**src/rtl/axis_pkg.sv**
```systemverilog
// rtl/axis_pkg.sv - shared stream helpers: lane counts, popcount, saturating add, beat record
package axis_pkg;

  localparam int unsigned AXIS_DEF_DW    = 32;
  localparam int unsigned AXIS_DEF_LANES = AXIS_DEF_DW / 8;
  // Widest lane mask the popcount helper handles (512-bit TDATA)
  localparam int unsigned AXIS_MAX_LANES = 64;

  // Beat record at the default width; parameterised blocks declare their own copy
  typedef struct packed {
    logic [AXIS_DEF_DW-1:0]    data;
    logic [AXIS_DEF_LANES-1:0] keep;
    logic                      last;
  } axis_beat_t;

  // Byte-lane count for a TDATA width in bits
  function automatic int unsigned axis_lanes(input int unsigned dw);
    return dw / 8;
  endfunction

  // Number of set lanes in a (zero-extended) lane mask
  function automatic logic [7:0] popcount(input logic [AXIS_MAX_LANES-1:0] mask);
    logic [7:0] n;
    n = '0;
    for (int i = 0; i < int'(AXIS_MAX_LANES); i++) begin
      n = n + {7'd0, mask[i]};
    end
    return n;
  endfunction

  // Saturating add at 2**width-1; returns {overflowed, result}
  function automatic logic [32:0] sat_add(input logic [31:0] a, input logic [31:0] b,
                                          input int unsigned width);
    logic [32:0] s;
    logic [32:0] lim;
    s   = {1'b0, a} + {1'b0, b};
    lim = (33'd1 << width) - 33'd1;
    if (s > lim) begin
      return {1'b1, lim[31:0]};
    end
    return {1'b0, s[31:0]};
  endfunction

endpackage

```
**src/rtl/axis_slave_rx_sfifo.sv**
```systemverilog
// rtl/axis_slave_rx_sfifo.sv - synchronous FIFO with a registered output stage
module sfifo #(
  parameter int WIDTH  = 8,
  parameter int LGFIFO = 4
) (
  input  logic              i_aclk,
  input  logic              i_areset,
  input  logic              push,
  input  logic [WIDTH-1:0]  wdata,
  input  logic              ready,
  output logic              empty,
  output logic [WIDTH-1:0]  rdata,
  output logic              full,
  output logic [LGFIFO:0]   fill
);

  localparam int DEPTH = 1 << LGFIFO;
  localparam logic [LGFIFO:0] FULL_LVL = {1'b1, {LGFIFO{1'b0}}};

  // The output register counts as one slot, so the array never holds more
  // than DEPTH-1 entries and LGFIFO-bit pointers cannot alias.
  logic [WIDTH-1:0]  mem [DEPTH];
  logic [LGFIFO-1:0] wr_ptr;
  logic [LGFIFO-1:0] rd_ptr;
  logic              valid;
  logic              mem_empty;
  logic              pop;
  logic              load;
  logic              from_mem;
  logic              bypass;
  logic              mem_wr;
  logic [LGFIFO:0]   fill_next;

  assign empty     = !valid;
  assign mem_empty = (wr_ptr == rd_ptr);
  assign pop       = valid && ready;
  assign load      = !valid || pop;
  assign from_mem  = load && !mem_empty;
  assign bypass    = load && mem_empty && push;
  assign mem_wr    = push && !bypass;

  // Occupancy moves only when exactly one of push/pop happens
  always_comb begin
    fill_next = fill;
    if (push && !pop) begin
      fill_next = fill + (LGFIFO+1)'(1);
    end else if (!push && pop) begin
      fill_next = fill - (LGFIFO+1)'(1);
    end
  end

  // Storage array write; contents are don't-care after reset
  always_ff @(posedge i_aclk) begin
    if (mem_wr) begin
      mem[wr_ptr] <= wdata;
    end
  end

  // Pointers, output register, fill level and registered full flag
  always_ff @(posedge i_aclk or posedge i_areset) begin
    if (i_areset) begin
      wr_ptr <= '0;
      rd_ptr <= '0;
      valid  <= 1'b0;
      rdata  <= '0;
      fill   <= '0;
      full   <= 1'b0;
    end else begin
      if (mem_wr) begin
        wr_ptr <= wr_ptr + LGFIFO'(1);
      end
      if (from_mem) begin
        rd_ptr <= rd_ptr + LGFIFO'(1);
      end
      if (load) begin
        valid <= from_mem || push;
        if (from_mem) begin
          rdata <= mem[rd_ptr];
        end else if (push) begin
          rdata <= wdata;
        end
      end
      fill <= fill_next;
      full <= (fill_next == FULL_LVL);
    end
  end

endmodule

```
**src/rtl/axis_slave_rx.sv**
```systemverilog
// rtl/axis_slave_rx.sv - AXI-Stream sink with beat FIFO and per-packet length/status records
module axis_slave_rx #(
  parameter int C_AXIS_DATA_WIDTH = 32,
  parameter int LGFIFO            = 4,
  parameter int F_LGDEPTH         = 16,
  parameter int MAX_PACKET        = 0
) (
  input  logic                           i_aclk,
  input  logic                           i_areset,
  input  logic                           i_tvalid,
  output logic                           o_tready,
  input  logic [C_AXIS_DATA_WIDTH-1:0]   i_tdata,
  input  logic [C_AXIS_DATA_WIDTH/8-1:0] i_tstrb,
  input  logic [C_AXIS_DATA_WIDTH/8-1:0] i_tkeep,
  input  logic                           i_tlast,
  output logic                           o_valid,
  input  logic                           i_ready,
  output logic [C_AXIS_DATA_WIDTH-1:0]   o_data,
  output logic [C_AXIS_DATA_WIDTH/8-1:0] o_keep,
  output logic                           o_last,
  output logic                           o_pkt_valid,
  output logic [F_LGDEPTH-1:0]           o_pkt_len,
  output logic                           o_pkt_overlong,
  output logic                           o_proto_err,
  output logic [LGFIFO:0]                o_fill
);

  import axis_pkg::*;

  localparam int unsigned NL = axis_lanes(C_AXIS_DATA_WIDTH);
  localparam int unsigned BW = C_AXIS_DATA_WIDTH + NL + 1;

  typedef struct packed {
    logic [C_AXIS_DATA_WIDTH-1:0] data;
    logic [NL-1:0]                keep;
    logic                         last;
  } beat_t;

  beat_t                wr_beat;
  beat_t                rd_beat;
  logic                 fifo_empty;
  logic                 fifo_full;
  logic                 accept;
  logic [NL-1:0]        lane_mask;
  logic [7:0]           vbytes;
  logic [32:0]          sat_res;
  logic [F_LGDEPTH-1:0] sum;
  logic                 sum_ovf;
  logic                 too_long;
  logic                 reserved;
  logic                 unused_sat_hi;

  // Packet state: running byte count and a sticky saturation flag
  logic [F_LGDEPTH-1:0] cnt;
  logic                 r_ovl;

  assign o_tready  = !fifo_full && !i_areset;
  assign accept    = i_tvalid && o_tready;
  assign lane_mask = i_tkeep & i_tstrb;
  assign reserved  = i_tvalid && (|(~i_tkeep & i_tstrb));

  assign wr_beat = '{data: i_tdata, keep: lane_mask, last: i_tlast};

  sfifo #(
    .WIDTH  (BW),
    .LGFIFO (LGFIFO)
  ) u_fifo (
    .i_aclk   (i_aclk),
    .i_areset (i_areset),
    .push     (accept),
    .wdata    (wr_beat),
    .ready    (i_ready),
    .empty    (fifo_empty),
    .rdata    (rd_beat),
    .full     (fifo_full),
    .fill     (o_fill)
  );

  assign o_valid = !fifo_empty;
  assign o_data  = rd_beat.data;
  assign o_keep  = rd_beat.keep;
  assign o_last  = rd_beat.last;

  assign vbytes        = popcount(AXIS_MAX_LANES'(lane_mask));
  assign sat_res       = sat_add(32'(cnt), 32'(vbytes), F_LGDEPTH);
  assign sum           = sat_res[F_LGDEPTH-1:0];
  assign sum_ovf       = sat_res[32];
  assign unused_sat_hi = ^sat_res[31:F_LGDEPTH];
  assign too_long      = (MAX_PACKET > 0) && (32'(sum) > 32'(MAX_PACKET));

  // Byte accounting; the record goes out as the tlast beat is accepted
  always_ff @(posedge i_aclk or posedge i_areset) begin
    if (i_areset) begin
      cnt            <= '0;
      r_ovl          <= 1'b0;
      o_pkt_valid    <= 1'b0;
      o_pkt_len      <= '0;
      o_pkt_overlong <= 1'b0;
    end else begin
      o_pkt_valid <= accept && i_tlast;
      if (accept) begin
        if (i_tlast) begin
          o_pkt_len      <= sum;
          o_pkt_overlong <= r_ovl || sum_ovf || too_long;
          cnt            <= '0;
          r_ovl          <= 1'b0;
        end else begin
          cnt   <= sum;
          r_ovl <= r_ovl || sum_ovf;
        end
      end
    end
  end

  // Sticky flag for strobed bytes that keep marks as absent
  always_ff @(posedge i_aclk or posedge i_areset) begin
    if (i_areset) begin
      o_proto_err <= 1'b0;
    end else if (reserved) begin
      o_proto_err <= 1'b1;
    end
  end

endmodule

```
**config.mk**
```make
export PLATFORM = ihp-sg13g2
export DESIGN_NAME = axis_slave_rx
export DESIGN_NICKNAME = d
export VERILOG_FILES = /design/src/rtl/axis_pkg.sv /design/src/rtl/axis_slave_rx_sfifo.sv /design/src/rtl/axis_slave_rx.sv
export SDC_FILE = /design/constraint.sdc
export NUM_CORES = 1
export LEC_CHECK = 0
export CAP_MARGIN = 5
export CORE_MARGIN = 25
export CORE_UTILIZATION = 53
export CTS_CLUSTER_DIAMETER = 30
export DETAILED_ROUTE_END_ITERATION = 16
export DONT_BUFFER_PORTS = 1
export PLACE_DENSITY = 0.75
export SKIP_LAST_GASP = 1
export SYNTH_ARGS = -nofsm -noshare
export SYNTH_HDL_FRONTEND = slang
export SYNTH_SLANG_ARGS = --single-unit
export TNS_END_PERCENT = 1
```
**constraint.sdc**
```tcl
create_clock -name i_aclk -period 5.5 [get_ports i_aclk]
set_input_delay 1.375 -clock i_aclk [delete_from_list [all_inputs] [get_ports i_aclk]]
set_output_delay 1.375 -clock i_aclk [all_outputs]
set_load 0.02 [all_outputs]
```
==> results of run 1 <==
## kinds of logic (layout without fill, tap and decap cells)
group,after synthesis,count (layout),share of synthesized area [%]
compound gates,221,221,3.60
xor+xnor,30,30,0.734
buf+inv,295,575,7.23
flops,680,680,56.2
mux,712,712,28.0
other cells,1,592,0.0122
simple gates,289,289,4.27
## metrics by stage
stage	instances	hold WS [ns]
global route	3099	0.300
detailed placement	2761	0.277
global placement	2761	0.272
floorplan	2819	0.262
CTS	3099	0.283
finish	3099	0.284
## worst paths after layout
check	start	endpoint	slack [ns]	cells after the start
hold reg to reg	u_fifo.mem[13][0]	u_fifo.mem[13][0]	0.28	2
max in group asynchronous	i_areset	cnt[4]	3.34	4
min in group asynchronous	i_areset	u_fifo.rdata[1]	1.25	1
setup / recovery	i_areset	u_fifo.mem[9][26]	2.07	9
hold / removal	u_fifo.mem[13][0]	u_fifo.mem[13][0]	0.28	2
setup reg to reg	u_fifo.rd_ptr[0]	u_fifo.rdata[32]	2.35	10
## metal layers
metal	track usage, %	wire length [µm]
Metal2	23.3	58000
Metal3	14.9	47200
Metal4	0.227	2700
Metal5	0	0
## area by class of cell
class	instances	area [µm²]
clock buffers	254	10900
fillers	4581	38600
inverters	26	147
flip-flops and latches	680	33300
clock inverters	84	575
repair buffers	211	1530
multi-input cells	1252	21700
tie cells	592	4300
## registers in the layout, indices dropped and copies added (netlist names), 4 cells and up
name           flops
u_fifo.fill        5
o_pkt_len         16
u_fifo.rd_ptr      4
u_fifo.wr_ptr      4
u_fifo.rdata      37
u_fifo.mem       592
cnt               16
## cells in the mapped netlist (all sizes together) (8+ instances only)
cell	n
nand4	19
nor4	9
nand2b	15
nand2	98
nor2	55
and2	49
a21o	8
buf	269
inv	26
a22oi	18
dfrbpq	680
o21ai	88
mux4	185
nor3	11
a21oi	97
xnor2	28
a221oi	10
and4	8
mux2	527
nand3	15
## worst register-to-register path, delay by kind of cell, from the launching register on
kind | cells | stage delay (ns)
mux | 2 | 0.55
buf+inv | 5 | 1.80
compound gates | 2 | 0.18
flops | 1 | 0.36
simple gates | 1 | 0.12
## power groups by stage
stage,Clock [mW],Combinational [mW],Sequential [mW]
floorplan,0,3.93,10.1
CTS,8.66,4.50,10.5
global placement,0,4.36,10.4
global route,8.90,4.80,10.6
detailed placement,0,4.43,10.5
finish,8.64,4.51,10.5
==> run_results.csv, run 1 <==
group,metric,value,unit
drt,route.detailed.drc,0,
sta,setup_viol,0,
sta,fin_tns_setup,0,ns
floorplanning,die_w,385,µm
synth,syn_inst,2228,
clock_network,clk_latency,0.41,ns
worst_setup_path,path_class,"input port to register",
clock_network,cts.path.max_buffers,4,
power_and_ir_drop,total_power,23.6,mW
placed_design,dp_hpwl,75400,µm
finish,antennaDiodeCount,0,
drt,dr.pass1.iters,4,
placed_design,place_area,61000,µm²
global_routing,track_usage,9.39,%
sta,max_slew_margin,65.9,%
sta,drv_fanout,1,
finish,fin_util,65.2,%
sta,final.period_utilization,62.4,%
synth,synthesis.area,59300,µm²
synth,ys_top_cells_by_area,"dfrbpq_1 (56%), mux2_1 (16%), mux4_1 (12%)",
finish,final_nets,3024,
floorplanning,pin_count,108,
synth,ys_types,36,
synth,post-synth-top-area-cell,"dfrbpq_1",
synth,syn_avg_cell_area,26.6,µm²
sta,rsz0062_at_grt,"no",
drt,via_per_inst,6.29,
clock_network,hold_buffers,0,
global_routing,grt_pass1_vias,20900,
floorplanning,coreArea,111000,µm²
finish,drive_above_1_share,10.2,%
power_and_ir_drop,intPower,18.7,mW
drt,via_count,19500,
drt,ant_nets,0,
synth,ys_warn_count,1,
drt,wl_per_cell,34.8,µm
power_and_ir_drop,switchingPower,4.89,mW
synth,ys_ff_latch,680,
global_routing,grt_pass1_wl,163000,µm
worst_setup_path,path_max_fanout,8,
worst_setup_path,cp_data_arrival_time,3.71,ns
worst_setup_path,cp_common_cell,"buf_1",
sta,worst_pin_slew,0.855,ns
power_and_ir_drop,peakVddDrop,6.62,mV
power_and_ir_drop,combPwrFrac,19.1,%
clock_network,cts_resized,0,
sta,fin_skew,0.0148,ns
placed_design,numPortBuffers,0,
run_status,violations,"max-fanout violations",
sta,period_minus_slack,3.43,ns
worst_hold_path,min_path_type,"register to register",
power_and_ir_drop,cellLeakagePower,3100,nW
worst_setup_path,critPathLaunchType,"input port",
floorplanning,tap_cells,0,
placed_design,place.gp.congestion,0.497,
floorplanning,dieHeight,385,µm
clock_network,root_buffer,"buf_16",
drt,wl,108000,µm
worst_setup_path,cp_data_required_time,5.78,ns
global_routing,antenna_found_initial,0,
drt,drtIter0Drc,1080,
sta,fmaxAchievable,0.291,GHz
worst_setup_path,crit_slowest_cell,"nand4_1",
synth,yosysTopAreaCellShare,56.2,%
worst_setup_path,path_cells,"nor2_2 > nand2_1 > a21oi_2 > buf_1 > buf_1 > nand4_1 > buf_1 > buf_1 > mux2_1",
sta,final_max_slew_viol_count,0,
clock_network,cts_setup_buffers,0,
finish,layout_common_cells,"dfrbpq_1 (680), tiehi (592), mux2_1 (527)",
worst_setup_path,critPathMaxStageDelay,0.48,ns
worst_setup_path,cp.buffers_inverters,4,
power_and_ir_drop,power_switching_share,20.7,%
sta,setup_ws,2.07,ns
power_and_ir_drop,pwr-share-seq,44.3,%
run_status,status,"finished, violations left",
clock_network,clock-sinks,680,
worst_setup_path,end_kind,"register",
flow_run,maxCapViolCount,0,
finish,final_area,72500,µm²
worst_setup_path,timing.critical_path.max_delay_family,"buffers and inverters",
synth,ys.flop_type,"dfrbpq_1",
finish,area_growth,22.2,%
clock_network,numCtsBuffers,216,
clock_network,clk_pin_slew,0.02,ns
global_routing,grt_max_degree,18,
clock_network,htreeDepth,5,
synth,seq_area_frac_synth,56.2,%
power_and_ir_drop,p_clk_share,36.6,%
power_and_ir_drop,power.density,326,nW/µm²
floorplanning,dieArea,148000,µm²
finish,final_common_cell,"dfrbpq_1",
floorplanning,initial_utilization,53.4,%
placed_design,pre_cts_ws,1.70,ns
global_routing,grt_overflow,0,
sta,hold_viol,0,
clock_network,cts_tree,"done",
floorplanning,rows,88,
(Power assumes the default switching activity.)
==> run 2, diff against run 1 <==
Settings changed: PLACE_DENSITY 0.75 to 0.78.
Clock period 5.5 ns to 2.8 ns, I/O delays scaled along.
==> run 2 against run 1 <==
  * Cell area increased by 2.1%
  * Register-to-register slack worse by 1.8 ns
  * Clock power increased by 110%
  * Via count increased by 2.3%
  * First-iteration DRC count is 8.5% lower
  * Critical path type is now register to register
  * Largest cell class unchanged
  * The run still ends with max-fanout violations unresolved
  * Core utilization is 1.4 points higher
==> run_results.csv, run 2 (synthesis gave the netlist of run 1 again) <==
group,metric,value,unit
placed_design,dp_hpwl,76200,µm
floorplanning,tap_cells,0,
worst_setup_path,r2r-start,"u_fifo.rd_ptr[0]",
worst_setup_path,path_max_fanout,8,
drt,dr_wl_metal4,2390,µm
worst_setup_path,rrSetupSlack,0.57,ns
flow_run,maxCapViolCount,0,
sta,setup_ws,0.574,ns
power_and_ir_drop,cellLeakagePower,3070,nW
clock_network,root_buffer,"buf_16",
worst_setup_path,critPathLaunch,"u_fifo.rd_ptr[0]",
drt,wl,112000,µm
worst_setup_path,end_kind,"register",
floorplanning,pin_count,108,
power_and_ir_drop,total_power,48.0,mW
sta,holdWs,0.282,ns
drt,wl_per_cell,35.3,µm
worst_setup_path,r2r-end,"u_fifo.mem[12][30]",
sta,fmaxAchievable,0.449,GHz
drt,ant_nets,0,
drt,via_per_inst,6.30,
sta,fin_skew,0.0171,ns
sta,worst_pin_slew,0.593,ns
global_routing,track_usage,9.74,%
global_routing,grt_pass1_wl,169000,µm
sta,rsz0062_at_grt,"no",
worst_hold_path,min_from,"u_fifo.mem[5][4]",
global_routing,antenna_found_initial,0,
finish,seqCellArea,33300,µm²
finish,multi_input_area,21700,µm²
drt,dr.pass1.iters,4,
finish,layout_common_cells,"dfrbpq_1 (680), tiehi (592), mux2_1 (527)",
clock_network,clk_latency,0.42,ns
drt,metal2Wirelength,61400,µm
sta,fin_tns_setup,0,ns
clock_network,cts_tree,"done",
run_status,status,"finished, violations left",
sta,setup_viol,0,
worst_hold_path,min_path_type,"register to register",
placed_design,pre_cts_ws,0.317,ns
finish,n_fill_cell,4380,
worst_setup_path,cp_data_required_time,3.09,ns
floorplanning,dieHeight,385,µm
sta,drv_fanout,1,
finish,final_nets,3067,
finish,regMostFlops,"u_fifo.mem",
floorplanning,dieArea,148000,µm²
worst_setup_path,path_class,"register to register",
floorplanning,initial_utilization,53.4,%
clock_network,cts_resized,0,
finish,largest_register_ffs,592,
worst_hold_path,holdPathStages,2,
power_and_ir_drop,peakVddDrop,12.6,mV
global_routing,grt_pass1_vias,21400,
sta,period_minus_slack,2.23,ns
clock_network,clk_pin_slew,0.02,ns
global_routing,grt_max_degree,18,
sta,hold_viol,0,
worst_hold_path,holdPathEnd,"u_fifo.mem[5][4]",
finish,area_growth,24.8,%
clock_network,htreeDepth,5,
drt,route.detailed.drc,0,
clock_network,numCtsBuffers,226,
floorplanning,coreArea,111000,µm²
floorplanning,die_w,385,µm
power_and_ir_drop,power.density,648,nW/µm²
placed_design,place.gp.congestion,0.508,
drt,drtIter0Drc,988,
drt,via_count,19900,
floorplanning,rows,88,
run_status,violations,"max-fanout violations",
worst_setup_path,reg2reg_depth,7,
sta,final_max_slew_viol_count,0,
global_routing,grt_overflow,0,
clock_network,cts.path.max_buffers,4,
clock_network,cts_setup_buffers,0,
finish,reg_top3,"u_fifo.mem: 592 flops, u_fifo.rdata: 37 flops",
worst_setup_path,critPathLaunchType,"register",
finish,drive_above_1_share,12.4,%
clock_network,hold_buffers,0,
sta,final.period_utilization,79.5,%
clock_network,clock-sinks,680,
sta,max_slew_margin,76.3,%
drt,metal3_length,47900,µm
placed_design,numPortBuffers,0,
finish,antennaDiodeCount,0,
worst_setup_path,cp_data_arrival_time,2.52,ns
finish,final_common_cell,"dfrbpq_1",
==> run 2: metrics by stage <==
stage / instance area (µm²) / util (%) / cells
after floorplan: 63600 / - / 2819
after global placement: 61400 / 55.3 / 2794
after detailed placement: 61400 / 55.3 / 2794
after CTS: 74000 / 66.6 / 3166
after global routing: 74000 / 66.6 / 3166
final: 74000 / 66.6 / 3166
==> run 2: worst max-delay path: stages, from the launching register on <==
cell      delay [ns]
dfrbpq_1        0.38
xnor2_1         0.20
nand4_1         0.27
o21ai_1         0.47
nor4_2          0.14
buf_1           0.19
buf_1           0.27
mux2_1          0.19
==> run 2: how the worst max path moves through the flow <==
stage | end | slack, ns | depth (start not counted)
floorplan | cnt[0] | 0.37 | 1
global placement | u_fifo.mem[7][6] | 0.41 | 7
detailed placement | u_fifo.mem[2][14] | 0.32 | 9
CTS | u_fifo.mem[12][26] | 0.63 | 7
global route | u_fifo.mem[12][16] | 0.50 | 7
finish | u_fifo.mem[12][30] | 0.57 | 7
==> run 2: layout make-up <==
type                            count  share of cell area (%)
Clock buffer                      283                    16.2
Clock inverter                     89                   0.829
Inverter                           26                   0.199
Multi-Input combinational cell   1252                    29.3
Sequential cell                   680                    45.0
Tie cell                          592                    5.80
Timing Repair Buffer              244                    2.63
==> run 2: metal layers <==
layer   vias up  GRT usage (%)  part of all wire (%)
Metal5        -              0                     0
Metal1     9985              -                     -
Metal2     9535           24.6                    55
Metal4        0         0.0369                   2.1
Metal3      415           15.2                    43
==> run 2: report_power, final <==
group / internal (mW) / switching (mW)
registers: 18.7 / 1.86
clock network: 13.8 / 4.67
logic: 5.51 / 3.44
==> run 3, diff against run 2 <==
Clock period 2.8 ns to 1.8 ns, I/O delays scaled along.
==> run 3 against run 2 <==
  * The flow still finishes with violations (max-fanout violations)
  * Core utilization is 0.55 points higher
  * Die area stayed put
  * Maximum frequency is 27% higher
  * Critical path type unchanged
  * Largest cell class unchanged
  * Highest routed layer is now Metal5
==> run_results.csv, run 3 (synthesis gave the netlist of run 1 again) <==
group,metric,value,unit
run_status,status,"finished, violations left",
run_status,violations,"max-fanout violations",
clock_network,root_buffer,"buf_16",
floorplanning,tap_cells,0,
sta,setup_ws,0.0454,ns
finish,layout_common_cells,"dfrbpq_1 (680), tiehi (592), mux2_1 (527)",
sta,hold_viol,0,
finish,antennaDiodeCount,0,
sta,worst_pin_slew,0.429,ns
power_and_ir_drop,power.density,995,nW/µm²
drt,via_per_inst,6.43,
finish,multi_input_area,21700,µm²
drt,dr.pass1.iters,5,
global_routing,grt_max_degree,18,
worst_setup_path,critPathLaunchType,"register",
worst_setup_path,r2r-start,"u_fifo.rd_ptr[1]",
placed_design,pre_cts_ws,-0.121,ns
worst_setup_path,rrSetupSlack,0.05,ns
clock_network,clk_latency,0.42,ns
floorplanning,dieHeight,385,µm
sta,fin_skew,0.0296,ns
power_and_ir_drop,intPower,58.6,mW
worst_setup_path,reg2reg_depth,8,
worst_setup_path,r2r-end,"u_fifo.mem[10][7]",
power_and_ir_drop,cellLeakagePower,3040,nW
global_routing,track_usage,10.1,%
global_routing,antenna_found_initial,0,
drt,drtIter0Drc,1162,
power_and_ir_drop,pwr-share-seq,43.0,%
drt,via_count,20500,
drt,metal2Wirelength,64700,µm
worst_hold_path,min_path_type,"input port to register",
flow_run,maxCapViolCount,0,
sta,drv_fanout,1,
worst_hold_path,min_from,"i_tlast",
drt,route.detailed.drc,0,
drt,wl_per_cell,36.4,µm
finish,drive_above_1_share,14.7,%
finish,reg_top3,"u_fifo.mem: 592 flops, u_fifo.rdata: 37 flops",
finish,n_fill_cell,4342,
placed_design,numPortBuffers,0,
floorplanning,rows,88,
placed_design,dp_hpwl,77300,µm
finish,fin_util,67.2,%
floorplanning,dieArea,148000,µm²
clock_network,clock-sinks,680,
global_routing,grt_pass1_vias,21800,
placed_design,place.gp.congestion,0.510,
placed_design,place_area,62400,µm²
drt,ant_nets,0,
drt,wl,116000,µm
sta,period_minus_slack,1.75,ns
worst_setup_path,cp_common_cell,"buf_1",
clock_network,cts_tree,"done",
sta,fmaxAchievable,0.570,GHz
sta,final_max_slew_viol_count,0,
clock_network,clk_pin_slew,0.02,ns
power_and_ir_drop,switchingPower,15.6,mW
clock_network,numCtsBuffers,220,
drt,metal3_length,48100,µm
worst_setup_path,cp_data_required_time,2.09,ns
worst_setup_path,cp_data_arrival_time,2.04,ns
sta,max_slew_margin,82.9,%
global_routing,grt_overflow,0,
worst_setup_path,path_cells,"xnor2_1 > and4_1 > a21oi_2 > buf_2 > nand4_1 > buf_1 > buf_1 > mux2_1",
finish,final_area,74600,µm²
sta,setup_viol,0,
worst_setup_path,cp.buffers_inverters,3,
finish,final_common_cell,"dfrbpq_1",
power_and_ir_drop,power_switching_share,21.0,%
global_routing,grt_pass1_wl,174000,µm
worst_setup_path,timing.critical_path.max_delay_family,"buffers and inverters",
worst_hold_path,holdPathEnd,"cnt[7]",
worst_setup_path,path_class,"register to register",
worst_hold_path,holdPathStages,1,
finish,area_growth,25.8,%
worst_setup_path,path_max_fanout,8,
clock_network,hold_buffers,0,
worst_setup_path,crit_slowest_cell,"dfrbpq_1",
worst_setup_path,end_kind,"register",
floorplanning,pin_count,108,
floorplanning,initial_utilization,53.4,%
finish,regMostFlops,"u_fifo.mem",
power_and_ir_drop,peakVddDrop,14.3,mV
power_and_ir_drop,p_clk_share,37.5,%
drt,dr_wl_metal4,3380,µm
floorplanning,coreArea,111000,µm²
clock_network,htreeDepth,5,
power_and_ir_drop,total_power,74.3,mW
clock_network,cts.path.max_buffers,4,
sta,fin_tns_setup,0,ns
finish,final_nets,3099,
finish,seqCellArea,33300,µm²
worst_setup_path,critPathMaxStageDelay,0.25,ns
sta,final.period_utilization,97.5,%
sta,rsz0062_at_grt,"yes",
power_and_ir_drop,combPwrFrac,19.5,%
finish,largest_register_ffs,592,
drt,dr.max_layer_used,"Metal5",
floorplanning,die_w,385,µm
-- run 3: area by class of cell --
class	instances	area share [%]
Inverter	26	0.199
Timing Repair Buffer	282	3.98
Multi-Input combinational cell	1252	29.1
Sequential cell	680	44.6
Tie cell	592	5.76
Clock buffer	271	15.5
Clock inverter	89	0.814
-- run 3: worst max path at each step --
stage / from / endpoint / slack (ns) / depth (start not counted)
finish: u_fifo.rd_ptr[1] / u_fifo.mem[10][7] / 0.05 / 8
global route: u_fifo.wr_ptr[2] / u_fifo.mem[3][20] / -0.02 / 8
CTS: u_fifo.rd_ptr[1] / u_fifo.mem[10][7] / 0.03 / 8
detailed placement: i_areset / u_fifo.mem[6][0] / -0.12 / 10
global placement: i_areset / u_fifo.mem[7][20] / -0.03 / 8
floorplan: i_areset / u_fifo.mem[0][0] / 0.19 / 10
-- run 3: what timing repair did --
item,in CTS,in global routing
endpoints found under the setup margin,5,89
setup buffers,0,0
resized for setup,1,5
pin swaps,0,1
-- run 3: power by group through the flow --
stage | logic (mW) | clock network (mW) | registers [mW]
6_report | 14.5 | 27.8 | 32.0
5_1_grt | 15.4 | 28.6 | 32.4
4_1_cts | 14.4 | 27.9 | 32.0
3_5_place_dp | 14.0 | 0 | 32.0
3_3_place_gp | 13.8 | 0 | 31.7
2_1_floorplan | 12.0 | 0 | 30.9
-- run 3: routing by layer --
| layer | track usage [%] | up-vias |
|---|---|---|
| Metal4 | 0.284 | 2 |
| Metal1 | - | 10000 |
| Metal2 | 26.0 | 9960 |
| Metal3 | 15.3 | 530 |
| Metal5 | 0 | - |
-- run 3: per-stage QoR --
step                instances  hold slack, ns
finish                   3192           0.141
global route             3192          0.0572
detailed placement       2832           0.278
CTS                      3192          0.0868
floorplan                2819           0.262
global placement         2831           0.272
